--- src/rtl/knn_pkg.sv ---
// Shared types and default sizing for the KNN classification controller.
package knn_pkg;

  localparam int L_DEF     = 15;
  localparam int K_DEF     = 7;
  localparam int W_DEF     = 32;
  localparam int C_DEF     = 4;
  localparam int IDX_W_DEF = $clog2(L_DEF);

  typedef enum logic [2:0] {
    IDLE,
    CALC_REQ,
    CALC_WAIT,
    SORT_REQ,
    SORT_WAIT,
    VOTE,
    DECIDE,
    DONE
  } state_t;

  // Index width for n items, never narrower than one bit.
  function automatic int idx_width(input int n);
    return (n > 1) ? $clog2(n) : 1;
  endfunction

endpackage

--- src/rtl/knn_if.sv ---
// Host and datapath signals of the KNN controller; master = controller side.
interface knn_if
  import knn_pkg::*;
#(
  parameter int IDX_W = IDX_W_DEF,
  parameter int W     = W_DEF
) ();

  logic             start;
  logic             ready;
  logic             dist_req;
  logic [IDX_W-1:0] dist_idx;
  logic             dist_valid;
  logic             sort_start;
  logic             sort_done;
  logic [IDX_W-1:0] vote_idx;
  logic [W-1:0]     vote_type;
  logic [W-1:0]     result_type;
  logic             result_valid;
  logic             read;

  modport master (
    input  start, dist_valid, sort_done, vote_type, read,
    output ready, dist_req, dist_idx, sort_start, vote_idx, result_type, result_valid
  );

  modport slave (
    output start, dist_valid, sort_done, vote_type, read,
    input  ready, dist_req, dist_idx, sort_start, vote_idx, result_type, result_valid
  );

endinterface

--- src/rtl/knn_vote_counter.sv ---
// Per-class vote counters with clear/increment and a lowest-index-wins argmax.
module knn_vote_counter
  import knn_pkg::*;
#(
  parameter int K     = K_DEF,
  parameter int C     = C_DEF,
  parameter int CLS_W = idx_width(C)
) (
  input  logic             clk,
  input  logic             rst,
  input  logic             clr,
  input  logic             inc,
  input  logic [CLS_W-1:0] inc_cls,
  output logic [CLS_W-1:0] win_cls
);

  localparam int CNT_W = $clog2(K + 1);

  logic [CNT_W-1:0] cnt_q [C];
  logic [CNT_W-1:0] cnt_d [C];

  always_comb begin
    for (int c = 0; c < C; c++) begin
      cnt_d[c] = cnt_q[c];
      if (clr) begin
        cnt_d[c] = '0;
      end else if (inc && (inc_cls == CLS_W'(c))) begin
        cnt_d[c] = cnt_q[c] + 1'b1;
      end
    end
  end

  always_ff @(posedge clk) begin
    for (int c = 0; c < C; c++) begin
      if (rst) cnt_q[c] <= '0;
      else     cnt_q[c] <= cnt_d[c];
    end
  end

  // Strict greater-than keeps the lower class on ties.
  always_comb begin
    win_cls = '0;
    for (int c = 1; c < C; c++) begin
      if (cnt_q[c] > cnt_q[win_cls]) win_cls = CLS_W'(c);
    end
  end

endmodule

--- src/rtl/knn_controller.sv ---
// Sequences one KNN classification: L distance requests, one sort, then a K-neighbour majority vote.
module knn_controller
  import knn_pkg::*;
#(
  parameter int L     = L_DEF,
  parameter int K     = K_DEF,
  parameter int W     = W_DEF,
  parameter int C     = C_DEF,
  parameter int IDX_W = $clog2(L)
) (
  input  logic   clk,
  input  logic   rst,
  knn_if.master  bus
);

  if (K < 1 || K > L) begin : g_bad_k
    $error("knn_controller: K must satisfy 1 <= K <= L");
  end

  localparam int CLS_W = idx_width(C);

  state_t           state_q, state_d;
  logic             ready_q, ready_d;
  logic             dist_req_q, dist_req_d;
  logic [IDX_W-1:0] dist_idx_q, dist_idx_d;
  logic             sort_start_q, sort_start_d;
  logic [IDX_W-1:0] vote_idx_q, vote_idx_d;
  logic [W-1:0]     result_type_q, result_type_d;
  logic             result_valid_q, result_valid_d;

  logic             cnt_clr;
  logic             cnt_inc;
  logic [CLS_W-1:0] win_cls;
  logic             type_in_range;

  assign type_in_range = (bus.vote_type < W'(C));

  knn_vote_counter #(.K(K), .C(C), .CLS_W(CLS_W)) u_vote (
    .clk     (clk),
    .rst     (rst),
    .clr     (cnt_clr),
    .inc     (cnt_inc),
    .inc_cls (bus.vote_type[CLS_W-1:0]),
    .win_cls (win_cls)
  );

  always_comb begin
    state_d        = state_q;
    ready_d        = ready_q;
    dist_req_d     = 1'b0;
    dist_idx_d     = dist_idx_q;
    sort_start_d   = 1'b0;
    vote_idx_d     = vote_idx_q;
    result_type_d  = result_type_q;
    result_valid_d = result_valid_q;
    cnt_clr        = 1'b0;
    cnt_inc        = 1'b0;

    // Pulse outputs are raised on the transition into their state so they align with it.
    case (state_q)
      IDLE: begin
        if (bus.start) begin
          state_d    = CALC_REQ;
          dist_idx_d = '0;
          cnt_clr    = 1'b1;
          ready_d    = 1'b0;
          dist_req_d = 1'b1;
        end
      end
      CALC_REQ: state_d = CALC_WAIT;
      CALC_WAIT: begin
        if (bus.dist_valid) begin
          if (dist_idx_q == IDX_W'(L - 1)) begin
            state_d      = SORT_REQ;
            sort_start_d = 1'b1;
          end else begin
            dist_idx_d = dist_idx_q + 1'b1;
            state_d    = CALC_REQ;
            dist_req_d = 1'b1;
          end
        end
      end
      SORT_REQ: state_d = SORT_WAIT;
      SORT_WAIT: begin
        if (bus.sort_done) begin
          state_d    = VOTE;
          vote_idx_d = '0;
        end
      end
      VOTE: begin
        cnt_inc = type_in_range;
        if (vote_idx_q == IDX_W'(K - 1)) state_d = DECIDE;
        else                             vote_idx_d = vote_idx_q + 1'b1;
      end
      DECIDE: begin
        result_type_d  = W'(win_cls);
        result_valid_d = 1'b1;
        state_d        = DONE;
      end
      DONE: begin
        if (bus.read) begin
          result_valid_d = 1'b0;
          ready_d        = 1'b1;
          state_d        = IDLE;
        end
      end
      default: state_d = IDLE;
    endcase
  end

  always_ff @(posedge clk) begin
    if (rst) begin
      state_q        <= IDLE;
      ready_q        <= 1'b1;
      dist_req_q     <= 1'b0;
      dist_idx_q     <= '0;
      sort_start_q   <= 1'b0;
      vote_idx_q     <= '0;
      result_type_q  <= '0;
      result_valid_q <= 1'b0;
    end else begin
      state_q        <= state_d;
      ready_q        <= ready_d;
      dist_req_q     <= dist_req_d;
      dist_idx_q     <= dist_idx_d;
      sort_start_q   <= sort_start_d;
      vote_idx_q     <= vote_idx_d;
      result_type_q  <= result_type_d;
      result_valid_q <= result_valid_d;
    end
  end

  assign bus.ready        = ready_q;
  assign bus.dist_req     = dist_req_q;
  assign bus.dist_idx     = dist_idx_q;
  assign bus.sort_start   = sort_start_q;
  assign bus.vote_idx     = vote_idx_q;
  assign bus.result_type  = result_type_q;
  assign bus.result_valid = result_valid_q;

endmodule
--- src/flat_wrapper.sv ---
// flat-port wrapper written by rule: the top's interface ports become plain ports
module knn_controller_flat import knn_pkg::*;
#(
  parameter int L     = L_DEF,
  parameter int K     = K_DEF,
  parameter int W     = W_DEF,
  parameter int C     = C_DEF,
  parameter int IDX_W = $clog2(L)
)
  (clk, rst, bus_start, bus_dist_valid, bus_sort_done, bus_vote_type, bus_read, bus_ready, bus_dist_req, bus_dist_idx, bus_sort_start, bus_vote_idx, bus_result_type, bus_result_valid);
  knn_if #(.IDX_W(IDX_W), .W(W)) bus_i ();
  input  logic clk;
  input  logic rst;
  input wire logic [$bits(bus_i.start)-1:0] bus_start;
  input wire logic [$bits(bus_i.dist_valid)-1:0] bus_dist_valid;
  input wire logic [$bits(bus_i.sort_done)-1:0] bus_sort_done;
  input wire logic [$bits(bus_i.vote_type)-1:0] bus_vote_type;
  input wire logic [$bits(bus_i.read)-1:0] bus_read;
  output wire logic [$bits(bus_i.ready)-1:0] bus_ready;
  output wire logic [$bits(bus_i.dist_req)-1:0] bus_dist_req;
  output wire logic [$bits(bus_i.dist_idx)-1:0] bus_dist_idx;
  output wire logic [$bits(bus_i.sort_start)-1:0] bus_sort_start;
  output wire logic [$bits(bus_i.vote_idx)-1:0] bus_vote_idx;
  output wire logic [$bits(bus_i.result_type)-1:0] bus_result_type;
  output wire logic [$bits(bus_i.result_valid)-1:0] bus_result_valid;
  assign bus_i.start = bus_start;
  assign bus_i.dist_valid = bus_dist_valid;
  assign bus_i.sort_done = bus_sort_done;
  assign bus_i.vote_type = bus_vote_type;
  assign bus_i.read = bus_read;
  assign bus_ready = bus_i.ready;
  assign bus_dist_req = bus_i.dist_req;
  assign bus_dist_idx = bus_i.dist_idx;
  assign bus_sort_start = bus_i.sort_start;
  assign bus_vote_idx = bus_i.vote_idx;
  assign bus_result_type = bus_i.result_type;
  assign bus_result_valid = bus_i.result_valid;
  knn_controller #(.L(L), .K(K), .W(W), .C(C), .IDX_W(IDX_W)) u_core (.clk(clk), .rst(rst), .bus(bus_i));
endmodule
--- config.mk ---
export PLATFORM = ihp-sg13g2
export DESIGN_NAME = knn_controller_flat
export DESIGN_NICKNAME = d
export VERILOG_FILES = /design/src/rtl/knn_pkg.sv /design/src/rtl/knn_if.sv /design/src/rtl/knn_vote_counter.sv /design/src/rtl/knn_controller.sv /design/src/flat_wrapper.sv
export SDC_FILE = /design/constraint.sdc
export NUM_CORES = 1
export LEC_CHECK = 0
export BUFFER_PORTS_ARGS = -buffer_cell sg13g2_buf_1
export CAP_MARGIN = 25
export CORE_MARGIN = 22
export CORE_UTILIZATION = 30
export CTS_BUF_LIST = sg13g2_buf_4
export DETAILED_ROUTE_END_ITERATION = 10
export GPL_TIMING_DRIVEN = 0
export PLACE_DENSITY = 0.62
export SLEW_MARGIN = 20
export SYNTH_ARGS = -nofsm -noshare
export SYNTH_HDL_FRONTEND = slang
export SYNTH_SLANG_ARGS = --single-unit
--- constraint.sdc ---
create_clock -name clk -period 1.2 [get_ports clk]
set_input_delay 0.06 -clock clk [delete_from_list [all_inputs] [get_ports clk]]
set_output_delay 0.06 -clock clk [all_outputs]
set_load 0.01 [all_outputs]
--- ihp-sg13g2_excerpts/config.mk ---
# Excerpt of ihp-sg13g2/config.mk
# The design's config.mk overrides what is set with ?=.
export DONT_USE_CELLS += \
sg13g2_lgcp_1 \
sg13g2_sighold \
sg13g2_slgcp_1 \
sg13g2_dfrbp_2
export MIN_ROUTING_LAYER    ?= Metal2
export MAX_ROUTING_LAYER    ?= Metal5
--- ihp-sg13g2_excerpts/tech.lef ---
# Excerpt of ihp-sg13g2/lef/sg13g2_tech.lef
LAYER Metal2
  TYPE ROUTING ;
  DIRECTION VERTICAL ;
  PITCH 0.48 ;
  WIDTH 0.20 ;
END Metal2
LAYER Metal3
  TYPE ROUTING ;
  DIRECTION HORIZONTAL ;
  PITCH 0.42 ;
  WIDTH 0.20 ;
END Metal3
LAYER Metal4
  TYPE ROUTING ;
  DIRECTION VERTICAL ;
  PITCH 0.48 ;
  WIDTH 0.20 ;
END Metal4
LAYER Metal5
  TYPE ROUTING ;
  DIRECTION HORIZONTAL ;
  PITCH 0.42 ;
  WIDTH 0.20 ;
END Metal5
# Excerpt of ihp-sg13g2/lef/sg13g2_stdcell.lef
SITE CoreSite
  CLASS CORE ;
  SIZE 0.48 BY 3.78 ;
END CoreSite
--- ihp-sg13g2_excerpts/setRC.tcl ---
# Excerpt of ihp-sg13g2/setRC.tcl
# Resistance in kohm and capacitance in pF, per um of wire. Final timing uses extracted values instead.
set_layer_rc -layer Metal2 -resistance 2.53519E-03 -capacitance 1.69121E-04
set_layer_rc -layer Metal3 -resistance 1.54329E-03 -capacitance 1.82832E-04
set_layer_rc -layer Metal4 -resistance 6.31424E-04 -capacitance 1.66454E-04
set_layer_rc -layer Metal5 -resistance 6.84051E-04 -capacitance 8.57431E-05
set_wire_rc -signal -resistance 2.07259E-03 -capacitance 1.73072E-04
set_wire_rc -clock -resistance 2.48603E-03 -capacitance 1.44812E-04
--- ihp-sg13g2_excerpts/cells.lib ---
/* Excerpt of the cell library that the flow read, with its values unchanged. Cells: for some kinds
   of gate, the type with the most total area after synthesis of the first run. It also covers part
   of the worst setup path after layout of the first run. Delay tables are given for some arcs of
   that path, cut to the rows and columns near its slews and loads. Of an arc's conditions, only
   those that set its delay on the path are kept. Everything else is left out. */
/* ihp-sg13g2/lib/sg13g2_stdcell_typ_1p20V_25C.lib */
library (sg13g2_stdcell_typ_1p20V_25C) {
  delay_model : table_lookup;
  capacitive_load_unit (1,pf);
  leakage_power_unit : "1pW";
  time_unit : "1ns";
  voltage_unit : "1V";
  input_threshold_pct_fall : 50;
  input_threshold_pct_rise : 50;
  nom_temperature : 25;
  nom_voltage : 1.2;
  output_threshold_pct_fall : 50;
  output_threshold_pct_rise : 50;
  slew_lower_threshold_pct_fall : 20;
  slew_lower_threshold_pct_rise : 20;
  slew_upper_threshold_pct_fall : 80;
  slew_upper_threshold_pct_rise : 80;
  operating_conditions (sg13g2_stdcell_typ_1p20V_25C) {
    process : 1;
    temperature : 25;
    voltage : 1.2;
  }
  lu_table_template (TIMING_DELAY_7x7ds1) {
    variable_1 : input_net_transition;
    variable_2 : total_output_net_capacitance;
  }
  cell (sg13g2_a21oi_1) {
    area : 9.072;
    pin (Y) {
      direction : "output";
      function : "!((A1*A2)+B1)";
      timing () {
        related_pin : "B1";
        timing_sense : negative_unate;
        timing_type : combinational;
        when : "(A1 * !A2)";
        cell_fall (TIMING_DELAY_7x7ds1) {
          index_1 ("0.0966, 0.174, 0.3294");
          index_2 ("0.001, 0.0234, 0.039");
          values ( \
            "0.0440485, 0.120523, 0.158282", \
            "0.0556424, 0.155019, 0.199287", \
            "0.0705636, 0.206756, 0.263456" \
          );
        }
      }
    }
    pin (A1) {
      direction : "input";
      capacitance : 0.00301392;
      rise_capacitance : 0.00298592;
      fall_capacitance : 0.00304192;
    }
    pin (A2) {
      direction : "input";
      capacitance : 0.00304949;
      rise_capacitance : 0.00309582;
      fall_capacitance : 0.00300316;
    }
    pin (B1) {
      direction : "input";
      capacitance : 0.00287829;
      rise_capacitance : 0.0029488;
      fall_capacitance : 0.00280779;
    }
  }
  cell (sg13g2_a22oi_1) {
    area : 10.8486;
    pin (Y) {
      direction : "output";
      function : "!((A1*A2)+(B1*B2))";
      timing () {
        related_pin : "A2";
        timing_sense : negative_unate;
        timing_type : combinational;
        when : "(A1 * B1)";
        cell_fall (TIMING_DELAY_7x7ds1) {
          index_1 ("0.0186, 0.0966");
          index_2 ("0.001, 0.0234");
          values ( \
            "0.0483823, 0.143352", \
            "0.0785711, 0.180684" \
          );
        }
      }
    }
    pin (A1) {
      direction : "input";
      capacitance : 0.00310361;
      rise_capacitance : 0.00308057;
      fall_capacitance : 0.00312665;
    }
    pin (A2) {
      direction : "input";
      capacitance : 0.00309569;
      rise_capacitance : 0.00314706;
      fall_capacitance : 0.00304433;
    }
    pin (B1) {
      direction : "input";
      capacitance : 0.00303787;
      rise_capacitance : 0.00317505;
      fall_capacitance : 0.0029007;
    }
    pin (B2) {
      direction : "input";
      capacitance : 0.00301539;
      rise_capacitance : 0.00307879;
      fall_capacitance : 0.002952;
    }
  }
  cell (sg13g2_buf_1) {
    area : 7.2576;
    cell_leakage_power : 110.317;
    pin (X) {
      direction : "output";
      function : "A";
    }
    pin (A) {
      direction : "input";
      capacitance : 0.00226339;
      rise_capacitance : 0.00229273;
      fall_capacitance : 0.00223405;
    }
  }
  cell (sg13g2_buf_2) {
    area : 9.072;
    pin (X) {
      direction : "output";
      function : "A";
      timing () {
        related_pin : "A";
        timing_sense : positive_unate;
        timing_type : combinational;
        cell_fall (TIMING_DELAY_7x7ds1) {
          index_1 ("0.0186, 0.0966");
          index_2 ("0.001, 0.0468, 0.078");
          values ( \
            "0.0610477, 0.122568, 0.157706", \
            "0.0973287, 0.160149, 0.195372" \
          );
        }
      }
    }
    pin (A) {
      direction : "input";
      capacitance : 0.00261926;
      rise_capacitance : 0.002663;
      fall_capacitance : 0.00257552;
    }
  }
  cell (sg13g2_dfrbpq_1) {
    area : 48.9888;
    cell_leakage_power : 510.516;
    pin (Q) {
      direction : "output";
      function : "IQ";
      timing () {
        related_pin : "CLK";
        timing_sense : non_unate;
        timing_type : rising_edge;
        cell_fall (TIMING_DELAY_7x7ds1) {
          index_1 ("0.0186, 0.0966");
          index_2 ("0.001, 0.0234");
          values ( \
            "0.154285, 0.209118", \
            "0.191894, 0.246853" \
          );
        }
      }
    }
    pin (CLK) {
      direction : "input";
      capacitance : 0.00276968;
      rise_capacitance : 0.00296935;
      fall_capacitance : 0.00253673;
    }
    pin (D) {
      direction : "input";
      capacitance : 0.00141962;
      rise_capacitance : 0.00140953;
      fall_capacitance : 0.00142972;
    }
    pin (RESET_B) {
      direction : "input";
      capacitance : 0.00508666;
      rise_capacitance : 0.00509659;
      fall_capacitance : 0.00507838;
    }
    ff (IQ,IQN) {
      clear : "RESET_B'";
      clocked_on : "CLK";
      next_state : "D";
    }
  }
  cell (sg13g2_nand2_1) {
    area : 7.2576;
    cell_leakage_power : 81.2456;
    pin (Y) {
      direction : "output";
      function : "!(A*B)";
    }
    pin (A) {
      direction : "input";
      capacitance : 0.00288593;
      rise_capacitance : 0.00292764;
      fall_capacitance : 0.00284422;
    }
    pin (B) {
      direction : "input";
      capacitance : 0.00297812;
      rise_capacitance : 0.00309603;
      fall_capacitance : 0.0028602;
    }
  }
  cell (sg13g2_nor2_1) {
    area : 7.2576;
    cell_leakage_power : 82.9235;
    pin (Y) {
      direction : "output";
      function : "!(A+B)";
    }
    pin (A) {
      direction : "input";
      capacitance : 0.00304068;
      rise_capacitance : 0.00301218;
      fall_capacitance : 0.00306918;
    }
    pin (B) {
      direction : "input";
      capacitance : 0.00291906;
      rise_capacitance : 0.00299277;
      fall_capacitance : 0.00284534;
    }
  }
  cell (sg13g2_nor2b_1) {
    area : 9.072;
    pin (Y) {
      direction : "output";
      function : "!(A+!B_N)";
      timing () {
        related_pin : "B_N";
        timing_sense : positive_unate;
        timing_type : combinational;
        cell_fall (TIMING_DELAY_7x7ds1) {
          index_1 ("0.0186, 0.0966");
          index_2 ("0.001, 0.0234, 0.039");
          values ( \
            "0.0589287, 0.112919, 0.147915", \
            "0.0923238, 0.147495, 0.182569" \
          );
        }
      }
    }
    pin (A) {
      direction : "input";
      capacitance : 0.00292348;
      rise_capacitance : 0.00299738;
      fall_capacitance : 0.00284958;
    }
    pin (B_N) {
      direction : "input";
      capacitance : 0.00226593;
      rise_capacitance : 0.00229613;
      fall_capacitance : 0.00223574;
    }
  }
  cell (sg13g2_o21ai_1) {
    area : 9.072;
    pin (Y) {
      direction : "output";
      function : "!((A1+A2)*B1)";
      timing () {
        related_pin : "A2";
        timing_sense : negative_unate;
        timing_type : combinational;
        cell_rise (TIMING_DELAY_7x7ds1) {
          index_1 ("0.0186, 0.0966");
          index_2 ("0.001, 0.0234");
          values ( \
            "0.0584838, 0.216364", \
            "0.0878974, 0.251992" \
          );
        }
      }
    }
    pin (A1) {
      direction : "input";
      capacitance : 0.00337155;
      rise_capacitance : 0.00346418;
      fall_capacitance : 0.00327892;
    }
    pin (A2) {
      direction : "input";
      capacitance : 0.0033406;
      rise_capacitance : 0.00352754;
      fall_capacitance : 0.00315366;
    }
    pin (B1) {
      direction : "input";
      capacitance : 0.00320963;
      rise_capacitance : 0.00329962;
      fall_capacitance : 0.00311964;
    }
  }
  cell (sg13g2_or2_1) {
    area : 9.072;
    pin (X) {
      direction : "output";
      function : "(A+B)";
      timing () {
        related_pin : "B";
        timing_sense : positive_unate;
        timing_type : combinational;
        cell_fall (TIMING_DELAY_7x7ds1) {
          index_1 ("0.0186, 0.0966");
          index_2 ("0.001, 0.0234");
          values ( \
            "0.0860163, 0.150795", \
            "0.117977, 0.183621" \
          );
        }
      }
    }
    pin (A) {
      direction : "input";
      capacitance : 0.00246875;
      rise_capacitance : 0.0024593;
      fall_capacitance : 0.00247819;
    }
    pin (B) {
      direction : "input";
      capacitance : 0.00229712;
      rise_capacitance : 0.00234896;
      fall_capacitance : 0.00224527;
    }
  }
  cell (sg13g2_xor2_1) {
    area : 14.5152;
    cell_leakage_power : 184.817;
    pin (X) {
      direction : "output";
      function : "(A^B)";
    }
    pin (A) {
      direction : "input";
      capacitance : 0.00574527;
      rise_capacitance : 0.00581365;
      fall_capacitance : 0.00567688;
    }
    pin (B) {
      direction : "input";
      capacitance : 0.00513561;
      rise_capacitance : 0.00521677;
      fall_capacitance : 0.00505445;
    }
  }
}
; Yosys cells after proc, flatten, opt, wreduce, memory -nomap -nowiden
; Memories as Yosys holds them, arrays and structs flattened.
; Cells that the tools add are included.
[word_totals]
reg_bits = 17
ramBits = 12
in_bits = 38
out_inout_bits = 44
word_cells = 104
mem_count = 1
[memory_table]
columns = name, words, width, read_ports, rd_clocked_by_memory_dff, wr, line_no
row1 = u_core.u_vote.cnt_q, 4, 3, 6, 0, 4, knn_vote_counter.sv:19  ; logic [CNT_W-1:0] cnt_q [C];
[classes]
addsub = 6
magnitude_cmp = 4
eq_ne = 19
muxes = 44
bitwise_logic = 6
reduce_logical = 16
[op_table]
columns = cell, n
row1 = $mux 3, 17
row2 = $lt 32x3->1 const B, 1
row3 = $pmux 3 s8, 1
row4 = $mux 4, 5
row5 = $pmux 4 s2, 2
row6 = $mux 1, 13
row7 = $add 3x1->3 const B, 4
row8 = $eq 3x3->1 const B, 4
row9 = $ne 2x2->1 const B, 6
row10 = $gt 3x3->1, 3
row11 = $add 4x1->4 const B, 2
row12 = $reduce_bool 2->1, 4
row13 = $eq 3x2->1 const B, 2
row14 = $mux 2, 3
row15 = $pmux 1 s2, 3
row16 = $reduce_and 3->1, 2
row17 = $reduce_and 5->1, 1
row18 = $eq 2x2->1 const B, 2
row19 = $eq 4x3->1 const B, 1
row20 = $eq 4x4->1 const B, 1
row21 = $logic_and 1x1->1, 4
row22 = $or 1x1->1, 4
row23 = $reduce_and 4->1, 1
row24 = $eq 3x1->1 const B, 1
row25 = 7 further kinds, 8

; Logic depth before layout (Yosys ltp)
; Gate-level depths: netlist of the first run.
; An unclocked memory read counts as a cell.
[logic_depth]
depth_word = 9
depth_mapped = 8
mapped_depth_nobuf = 7

; By module
; Synthesis of the first run repeated with hierarchy kept, for this count alone.
[unflattened]
hier_cells = 274
area_unflattened_um2 = 3781.1
[by_module_without_submodules]
columns = mod, instances, cells_per_inst, area_each_um2, seq_area_each_um2
row1 = knn_controller, 1, 148, 2095.6, 832.8
row2 = knn_vote_counter, 1, 126, 1685.5, 587.9

; Worst setup path after synthesis of the first run
; No wires, ideal clock.
[synth_path]
kind = flip-flop to flip-flop
startpoint = register u_core.state_q[2]
endpoint = memory u_core.u_vote.cnt_q[2][2] (netlist bit)
setup_time_ns = 0.122
arrival_time_ns = 1.065
required_time_ns = 1.078
slack_ns = 0.013
stages_incl_launch_ff = 9
n_path_buf = 1
synth_period_minus_slack_ns = 1.187
cell_sequence = dfrbpq_1 -> nor2b_2 -> nand2_1 -> nor4_2 -> and2_1 -> buf_8 -> nand4_1 -> xor2_1 -> nor2_1
[synth_lines]
columns = element, line_no
row1 = start: declaration, knn_controller.sv:22  ; state_t state_q, state_d;
row2 = start signal: assignment, knn_controller.sv:122  ; state_q <= state_d;
row3 = end: declaration, knn_vote_counter.sv:19

; Use of the excerpt's cells after synthesis of the first run
[synth_cells_by_type]
columns = cell, n, total_area_um2
row1 = dfrbpq_1, 29, 1420.7
row2 = buf_1, 37, 268.5
row3 = nor2_1, 34, 246.8
row4 = xor2_1, 11, 159.7
row5 = nand2_1, 21, 152.4
row6 = a21oi_1, 14, 127.0
row7 = o21ai_1, 13, 117.9
row8 = nor2b_1, 6, 54.4
row9 = a22oi_1, 4, 43.4
row10 = or2_1, 3, 27.2
row11 = buf_2, 1, 9.1
row12 = types not in the excerpt (18), 91, 929.0
row13 = total, 264, 3556.1

; Worst setup path after layout of the first run, arc by arc
; Extracted parasitics: loads include the wires, and delays are computed at the effective capacitance, not at the whole load.
[layout_path_start]
kind = flip-flop to flip-flop
launch_clock_arrival_ns = 0.2226
[layout_arcs]
columns = cell, arc, edges, wire_delay_in_ns, input_transition_ns, fanout, load_pF, cell_delay_ns, t_out_ns
row1 = dfrbpq_1, CLK->Q, rise->fall, 0.0000, 0.0385, 2, 0.0077, 0.1804, 0.4029
row2 = buf_2, A->X, fall->fall, 0.0001, 0.0328, 3, 0.0172, 0.0895, 0.4925
row3 = buf_8, A->X, fall->fall, 0.0002, 0.0385, 8, 0.0380, 0.0854, 0.5781
row4 = or2_1, B->X, fall->fall, 0.0006, 0.0294, 3, 0.0118, 0.1218, 0.7004
row5 = nor2b_1, B_N->Y, fall->fall, 0.0002, 0.0534, 1, 0.0044, 0.0820, 0.7826
row6 = o21ai_1, A2->Y, fall->rise, 0.0000, 0.0438, 1, 0.0054, 0.0993, 0.8819
row7 = a22oi_1, A2->Y, rise->fall, 0.0000, 0.0917, 1, 0.0082, 0.1092, 0.9911
row8 = o21ai_1, A2->Y, fall->rise, 0.0001, 0.0801, 2, 0.0109, 0.1535, 1.1447
row9 = a21oi_1, B1->Y, rise->fall, 0.0000, 0.1423, 1, 0.0047, 0.0658, 1.2106
row10 = o21ai_1, A2->Y, fall->rise, 0.0000, 0.0539, 1, 0.0027, 0.0839, 1.2946
[layout_path_end]
arrival_time_ns = 1.2946
required_time_ns = 1.2972
slack_ns = 0.0026

==> results of run 1 <==
[critical path: cells and delay by family, from the launching register on]
family          cells  cell delay (ns)
buf+inv             2             0.18
flops               1             0.18
compound gates      5             0.51
simple gates        2             0.20
[worst min-delay path by stage]
stage,from,endpoint,cells after the start
2_1_floorplan,bus_dist_valid,u_core.bus.sort_start,2
3_3_place_gp,bus_dist_valid,u_core.bus.sort_start,3
3_5_place_dp,rst,u_core.bus.sort_start,2
4_1_cts,bus_dist_valid,u_core.bus.sort_start,3
5_1_grt,bus_dist_valid,u_core.bus.sort_start,3
6_report,bus_dist_valid,u_core.bus.sort_start,3
[area by class of cell]
class / instances / area [um^2] / area share
clock inverter: 3 / 16.33 / 0.003421
multi-input combinational: 181 / 1807 / 0.3786
sequential: 29 / 1428 / 0.2991
tie: 59 / 428.2 / 0.08970
clock buffer: 9 / 130.6 / 0.02737
buffer: 36 / 263.1 / 0.05511
inverter: 13 / 74.39 / 0.01558
timing repair buffer: 77 / 626.0 / 0.1311
[power breakdown]
group	internal, mW	switching [mW]
Clock	0.281	0.250
Combinational	0.0872	0.132
Sequential	1.33	0.00794
[what timing repair did]
action                                 4_1_cts  5_1_grt
cloned                                       0        0
setup endpoints to repair                   17       18
gates resized for setup                     26       10
pin swaps                                   12       14
endpoints found under the hold margin        1        0
setup buffers                                7       13
hold buffers                                 1        0
[cell usage after synthesis]
cell type	number
nor2b_2	2
nor3_1	7
o21ai_1	13
and2_1	8
xor2_1	11
nor2_1	34
nor2b_1	6
tielo	1
inv_1	13
or2_1	3
nand2b_1	11
mux2_1	1
xnor2_1	6
buf_1	37
nand2_1	21
nand3b_1	3
a22oi_1	4
a21o_1	2
tiehi	1
nor4_2	2
buf_2	1
and3_1	1
nand3_1	12
a21oi_1	14
buf_8	1
nor4_1	7
dfrbpq_1	29
a221oi_1	2
nand4_1	11
[state kept, by name, summed over array words and instances (netlist names)]
name	cells
u_core.state_q	3
u_core.bus.ready	1
u_core.bus.result_type	2
u_core.u_vote.cnt_q	12
u_core.bus.result_valid	1
u_core.bus.dist_req	1
u_core.bus.vote_idx	4
u_core.bus.sort_start	1
u_core.bus.dist_idx	4
[routing by layer]
| layer | vias up | global-route usage | wire length, um |
|---|---|---|---|
| Metal1 | 1106 | - | - |
| Metal2 | 856 | 0.1199 | 4444 |
| Metal3 | 27 | 0.07711 | 3684 |
| Metal4 | 0 | 0 | 86 |
| Metal5 | - | 0 | 0 |
[logic make-up (layout without fill, tap and decap cells)]
kind of cell           count (synthesis)  in the layout
AND/OR/NAND/NOR                      128            128
buffers and inverters                 52            138
AO/OA/AOI/OAI                         35             35
flip-flops                            29             29
XOR/XNOR                              17             17
other                                  2             59
multiplexers                           1              1
==> metrics.yaml, run 1 <==
status:
  status: "completed"
clock_tree:
  numCtsBuffers: 9
  worstSkewPairLatency_ns: 0.22
  cts_tree: "done"
  root_buffer: "buf_4"
  clk_path_buf_depth: 2
  clk_pin_slew_ns: 0.04
  cts_sinks: 29
  cts_max_level: 3
synthesis:
  ys_seq_elements: 29
  synth_area_leader_cell: "dfrbpq_1"
  synth_cell_types: 29
  synth_top_area_share: 0.3995
  synth_compound_area_frac: 0.09639
  synth_area_leaders: "dfrbpq_1, buf_1, nor2_1"
  ys_seq_area_frac: 0.3995
  synthMuxAreaShare: 0.005102
  syn_avg_cell_area_um2: 13.47
  synthSimpleGateAreaFrac: 0.3209
  synth-xor-area-share: 0.06939
  synthCells: 264
  syn_area_mm2: 0.003556
  synth_comb_area_leader: "simple AND/OR/NAND/NOR gates"
  ys_warn_count: 1
floorplanning:
  die_w_um: 152.9
  tap_cells: 0
  io_pins: 82
  std_cell_rows: 28
  die_h_um: 152.9
  die-area_mm2: 0.02337
  initial_utilization: 0.3097
  core_mm2: 0.01148
worst_setup_path:
  startpoint_type: "flop"
  critPathSlowestCell: "dfrbpq_1"
  r2r_cells: 9
  cp_data_required_time_ns: 1.30
  crit_start: "u_core.u_vote.cnt_q[0][2]"
  regToRegEndpoint: "u_core.bus.result_type[0]"
  r2r-start: "u_core.u_vote.cnt_q[0][2]"
  worst_setup_path_end_kind: "flop"
  cp_max_fo: 8
  cp_common_cell: "o21ai_1"
  worstSetupPathType: "flop to flop"
  cpPeakStageDelay_ns: 0.18
  arrival_ns: 1.29
  crit_path_cell_trace: "buf_2 -> buf_8 -> or2_1 -> nor2b_1 -> o21ai_1 -> a22oi_1 -> o21ai_1 -> a21oi_1 -> o21ai_1"
  crit_end: "u_core.bus.result_type[0]"
  r2r_slack_ns: 0.003
drt:
  firstDrtPassIters: 4
  drc: 0
  wirelength_um: 8214
  wl_per_cell_um: 20.18
  viasPerCell: 4.887
  drt_iter0_markers: 58
  antenna_left: 0
  dr_total_vias: 1989
hold_path:
  min_path_type: "input pin to flop"
global_routing:
  gr-total-overflow: 0
  antenna_found_initial: 0
  first_global_vias: 1963
  grt_max_degree: 9
  grt.total_usage: 0.04802
  grt_pass1_wl_um: 12440
run:
  max_cap_viol_count: 0
placed_design:
  dp_cells: 379
  dp_hpwl_um: 6534
  pre_cts_slack_ns: -0.3280
  port_buffers: 50
  placed_cell_area_mm2: 0.004391
  gp_congestion: 0.6047
final_layout:
  mostFrequentLayoutCells: "buf_1, nor2_1, tielo"
  layout.nets: 444
  drive_gt1_frac: 0.09582
  utilization: 0.4158
  fin_cells: 407
  fin_area_mm2: 0.004774
  final_common_cell: "buf_1"
  diodes: 0
  n_fill_cell: 750
  area_delta_synth_final_pct: 34.23
timing:
  skew_ns: 0.004900
  max_freq_ghz: 0.8351
  setup_viol: 0
  hold_violations: 0
  max_slew_margin: 0.9176
  timing.final.ws_setup_ns: 0.002589
  worst_slew_pin_slew_ns: 0.2067
  holdWs_ns: 0.03145
  grt_setup_unrepaired: "true"
  min_period_ns: 1.197
  drv_fanout: 0
  setup_tns_ns: 0
  timing.final.crit_share: 0.9978
  slew_viol_final: 0
pwr:
  ir_worst_vdd_mv: 4.312
  p_leak_nw: 430.7
  power.total_mw: 2.091
  p_per_area_mw_per_mm2: 438.1
Power figures use the tool's default switching activity.
==> run 2, diff against run 1 <==
Settings changed: CORE_UTILIZATION 30 to 40, PLACE_DENSITY 0.62 to 0.77.
==> run 2 against run 1 <==
The run now ends with negative setup slack unresolved. Non-clock buffer count rose by 1. Largest power group unchanged. First-iteration DRC count increased by 52%. Routed wire length shrank 0.38%. Clock-buffer cell count stayed put. Power rose by 0.47%. Combinational power rose by 4%. Critical endpoint unchanged. Sequential share of layout area fell by 0.45 points. Cell count is 0.25% higher. Design area is 1.9% higher. Clock power about the same. Critical path depth increased by 1.
==> metrics.yaml, run 2 (synthesis gave the netlist of run 1 again) <==
status:
  status: "complete, but fails checks"
  violations: "negative setup slack"
pwr:
  p_per_area_mw_per_mm2: 432.0
  power.total_mw: 2.101
  ir_worst_vdd_mv: 3.051
  p_leak_nw: 251.6
timing:
  setup_viol: 3
  skew_ns: 0.004223
  timing.final.crit_share: 1.042
  hold_violations: 0
  setup_tns_ns: -0.08398
  slew_viol_final: 0
  min_period_ns: 1.250
  drv_fanout: 0
  max_slew_margin: 0.9021
  max_freq_ghz: 0.7999
  grt_setup_unrepaired: "true"
  timing.final.ws_setup_ns: -0.05021
  worst_slew_pin_slew_ns: 0.2455
  holdWs_ns: 0.02414
worst_setup_path:
  cp_data_required_time_ns: 1.30
  crit_start: "u_core.u_vote.cnt_q[0][2]"
  cp_max_fo: 8
  arrival_ns: 1.35
  worst_setup_path_end_kind: "flop"
  startpoint_type: "flop"
  r2r-start: "u_core.u_vote.cnt_q[0][2]"
  r2r_slack_ns: -0.05
  worstSetupPathType: "flop to flop"
clock_tree:
  clk_pin_slew_ns: 0.04
  clk_path_buf_depth: 2
  cts_max_level: 3
  cts_tree: "done"
  worstSkewPairLatency_ns: 0.23
  root_buffer: "buf_4"
  numCtsBuffers: 9
  cts_sinks: 29
floorplanning:
  tap_cells: 0
  die-area_mm2: 0.01912
  die_h_um: 138.3
  initial_utilization: 0.4167
  die_w_um: 138.3
  std_cell_rows: 24
  core_mm2: 0.008535
  io_pins: 82
drt:
  wirelength_um: 8183
  viasPerCell: 4.980
  wl_per_cell_um: 20.06
  antenna_left: 0
  drt_iter0_markers: 88
  firstDrtPassIters: 4
  drc: 0
  dr_total_vias: 2032
global_routing:
  grt.busiest_layer: "Metal2"
  grt_use_metal2: 0.1446
  gr-total-overflow: 0
  first_global_vias: 1946
  antenna_found_initial: 0
  grt_use_metal3: 0.09554
  grt_util_metal4: 0
  grt.total_usage: 0.05856
  grt_max_degree: 9
  grt_pass1_wl_um: 12370
hold_path:
  min_path_type: "input pin to flop"
  hold_path_startpoint: "bus_dist_valid"
final_layout:
  fin_area_mm2: 0.004864
  final_common_cell: "buf_1"
  diodes: 0
  utilization: 0.5699
  layout.nets: 445
  fin_cells: 408
  mostFrequentLayoutCells: "buf_1, nor2_1, tielo"
  drive_gt1_frac: 0.1176
  n_fill_cell: 476
  largest_register_ff_count: 12
  area_delta_synth_final_pct: 36.79
  top_register: "u_core.u_vote.cnt_q"
placed_design:
  dp_cells: 379
  dp_hpwl_um: 6404
  port_buffers: 50
  pre_cts_slack_ns: -0.3194
  gp_congestion: 0.5892
  placed_cell_area_mm2: 0.004391
run:
  max_cap_viol_count: 0
run 2: repair_timing:
item / CTS / global route
pin swaps: 10 / 12
hold buffers: 1 / 0
setup endpoints to repair: 17 / 16
hold endpoints to repair: 1 / 0
gates resized for setup: 27 / 16
setup buffers: 9 / 10
run 2: path summary, 6_finish.rpt:
| kind | endpoint | depth (start not counted) |
|---|---|---|
| setup reg to reg | u_core.bus.result_type[0] | 10 |
| hold / removal | u_core.bus.sort_start | 3 |
| hold reg to reg | u_core.bus.ready | 2 |
| setup / recovery | u_core.bus.result_type[0] | 10 |
run 2: power breakdown:
group	switching (mW)	internal (mW)	total [mW]
clock network	0.252	0.281	0.533
logic	0.135	0.0926	0.227
registers	0.00734	1.33	1.34
run 2: cell type report:
type                            instances  area [um^2]  area share
Inverter                               13        72.58     0.01492
Buffer                                 36        295.7     0.06080
Clock buffer                            9        130.6     0.02686
Clock inverter                          3        16.33    0.003357
Multi-Input combinational cell        181         1818      0.3737
Timing Repair Buffer                   78        669.5      0.1376
Tie cell                               59        428.2     0.08803
Sequential cell                        29         1433      0.2947
run 2: worst max-delay path, cell delays in order (launching register included):
cell	delay (ns)
dfrbpq_2	0.20
buf_8	0.08
buf_16	0.07
buf_1	0.07
a21oi_2	0.05
a221oi_1	0.20
buf_1	0.13
nor3_2	0.05
nor3_2	0.07
nand4_1	0.15
o21ai_1	0.06
run 2: metal layers:
metal | wire length, um | vias up
Metal4 | 322 | 0
Metal2 | 4189 | 847
Metal3 | 3670 | 76
Metal1 | - | 1109
Metal5 | 0 | -
==> run 3, diff against run 2 <==
Settings changed: PLACE_DENSITY 0.77 to 0.76, SYNTH_HIERARCHICAL from default to 1.
==> run 3 against run 2 <==
The run still ends with negative setup slack unresolved. Register-to-register slack worse by 0.12 ns. Clock skew is 0.0041 ns higher. Clock-buffer cell count stayed put. Fmax is 8.5% lower. Critical path depth stayed put. Critical path type unchanged. Critical endpoint is now u_core/bus.result_type[1].
==> metrics.yaml, run 3 <==
synthesis:
  yosys.cell_count.top_type: "buf_1"
  ys_seq_area_frac: 0.3757
  synthCells: 274
  synth_area_leader_cell: "dfrbpq_1"
  synth_top_area_share: 0.3757
  syn_avg_cell_area_um2: 13.80
  ys_warn_count: 5
  synth_cell_types: 36
  synth_area_leaders: "dfrbpq_1, buf_1, nor2_1"
  syn_area_mm2: 0.003781
  ys_seq_elements: 29
  synth_ff_type: "dfrbpq_1"
  synth_commonest_cells: "buf_1, dfrbpq_1, nor2_1, o21ai_1, inv_1"
timing:
  worst_slew_pin_slew_ns: 0.1813
  grt_setup_unrepaired: "true"
  drv_fanout: 0
  setup_viol: 12
  timing.final.crit_share: 1.138
  max_slew_margin: 0.9277
  slew_viol_final: 0
  timing.final.ws_setup_ns: -0.1657
  hold_violations: 0
  skew_ns: 0.008331
  max_freq_ghz: 0.7322
  setup_tns_ns: -0.7844
  min_period_ns: 1.366
  holdWs_ns: 0.04538
global_routing:
  grt_max_degree: 9
  first_global_vias: 2117
  antenna_found_initial: 0
  grt.total_usage: 0.06245
  grt_pass1_wl_um: 13490
  gr-total-overflow: 0
final_layout:
  final_common_cell: "buf_1"
  drive_gt1_frac: 0.1329
  fin_cells: 429
  layout.nets: 462
  diodes: 0
  largest_register_ff_count: 12
  utilization: 0.5608
  top_register: "u_core/u_vote/cnt_q"
  n_fill_cell: 537
  mostFrequentLayoutCells: "buf_1, tielo, tiehi"
  area_delta_synth_final_pct: 35.89
  fin_area_mm2: 0.005138
floorplanning:
  tap_cells: 0
  io_pins: 82
  die-area_mm2: 0.01994
  die_h_um: 141.2
  core_mm2: 0.009163
  std_cell_rows: 25
  die_w_um: 141.2
  initial_utilization: 0.4127
status:
  status: "complete, but fails checks"
  violations: "negative setup slack"
worst_setup_path:
  startpoint_type: "flop"
  worst_setup_path_end_kind: "flop"
  cp_data_required_time_ns: 1.31
  cp_max_fo: 4
  worstSetupPathType: "flop to flop"
  arrival_ns: 1.48
drt:
  drt_iter0_markers: 93
  drc: 0
  wirelength_um: 8916
  wl_per_cell_um: 20.78
  viasPerCell: 5.121
  dr_total_vias: 2197
  firstDrtPassIters: 4
  antenna_left: 0
placed_design:
  dp_cells: 390
  pre_cts_slack_ns: -0.5605
  placed_cell_area_mm2: 0.004647
  dp_hpwl_um: 6872
  gp_congestion: 0.5005
  port_buffers: 51
pwr:
  p_per_area_mw_per_mm2: 415.7
  power.total_mw: 2.136
  p_leak_nw: 274.4
  ir_worst_vdd_mv: 10.11
clock_tree:
  numCtsBuffers: 9
  worstSkewPairLatency_ns: 0.22
  root_buffer: "buf_4"
  cts_max_level: 3
  clk_pin_slew_ns: 0.04
  cts_sinks: 29
  clk_path_buf_depth: 2
  cts_tree: "done"
  cts_hold_buf: 0
run:
  max_cap_viol_count: 0
hold_path:
  min_path_type: "input pin to flop"
-- run 3: cell count changes after synthesis, sizes merged, moves of 3 or more --
cell,before,now
nor3,7,3
nand2,21,18
xor2,11,4
a221oi,2,7
or4,0,3
nor4,9,12
nand4,11,7
inv,13,20
or2,3,8
o21ai,13,21
nor2,34,29
-- run 3: cells by family (layout without fill, tap and decap cells) --
| group | count (synthesis) | in the layout | synth area share |
|---|---|---|---|
| flops | 29 | 29 | 0.3757 |
| mux | 2 | 2 | 0.009597 |
| compound gates | 51 | 51 | 0.1382 |
| other cells | 3 | 59 | 0.005758 |
| xor+xnor | 12 | 12 | 0.04607 |
| buf+inv | 57 | 156 | 0.1195 |
| simple gates | 120 | 120 | 0.3052 |
-- run 3: cell type report --
type | instances | area (um^2) | area share
tie | 59 | 428.2 | 0.08333
timing repair buffer | 85 | 749.3 | 0.1458
buffer | 35 | 293.9 | 0.05720
sequential | 29 | 1432 | 0.2786
clock inverter | 7 | 38.10 | 0.007415
clock buffer | 9 | 130.6 | 0.02542
multi-input combinational | 185 | 1945 | 0.3785
inverter | 20 | 121.6 | 0.02366
-- run 3: critical path: stages (launching register included) --
cell,delay [ns]
dfrbpq_2,0.20
buf_8,0.08
buf_16,0.07
a22oi_1,0.14
inv_1,0.08
o21ai_1,0.10
nor2_1,0.06
o21ai_1,0.15
nand4_1,0.14
mux2_1,0.14
and2_1,0.08
-- run 3: layer usage --
| layer | global-route usage | routed length, um | vias up |
|---|---|---|---|
| Metal1 | - | - | 1182 |
| Metal3 | 0.07736 | 3028 | 87 |
| Metal4 | 0.001182 | 514 | 0 |
| Metal5 | 0 | 0 | - |
| Metal2 | 0.1856 | 5372 | 928 |
-- run 3: worst paths after layout --
check / startpoint / end / slack (ns) / cells past startpoint
max: u_core/u_vote/cnt_q[1][2] / u_core/bus.result_type[1] / -0.17 / 10
min: bus_dist_valid / u_core/bus.sort_start / 0.05 / 3
max reg2reg: u_core/u_vote/cnt_q[1][2] / u_core/bus.result_type[1] / -0.17 / 10
min reg2reg: u_core/bus.result_valid / u_core/bus.result_valid / 0.31 / 2
-- run 3: report_power, final --
part,internal (mW),switching [mW]
clock network,0.291,0.262
registers,1.34,0.0113
logic,0.0917,0.142
total,1.72,0.415
-- run 3: timing repair --
item                       in CTS  in global routing
setup buffers                  20                  6
pin swaps                      15                  4
resized for setup              33                  4
setup endpoints to repair      14                 14
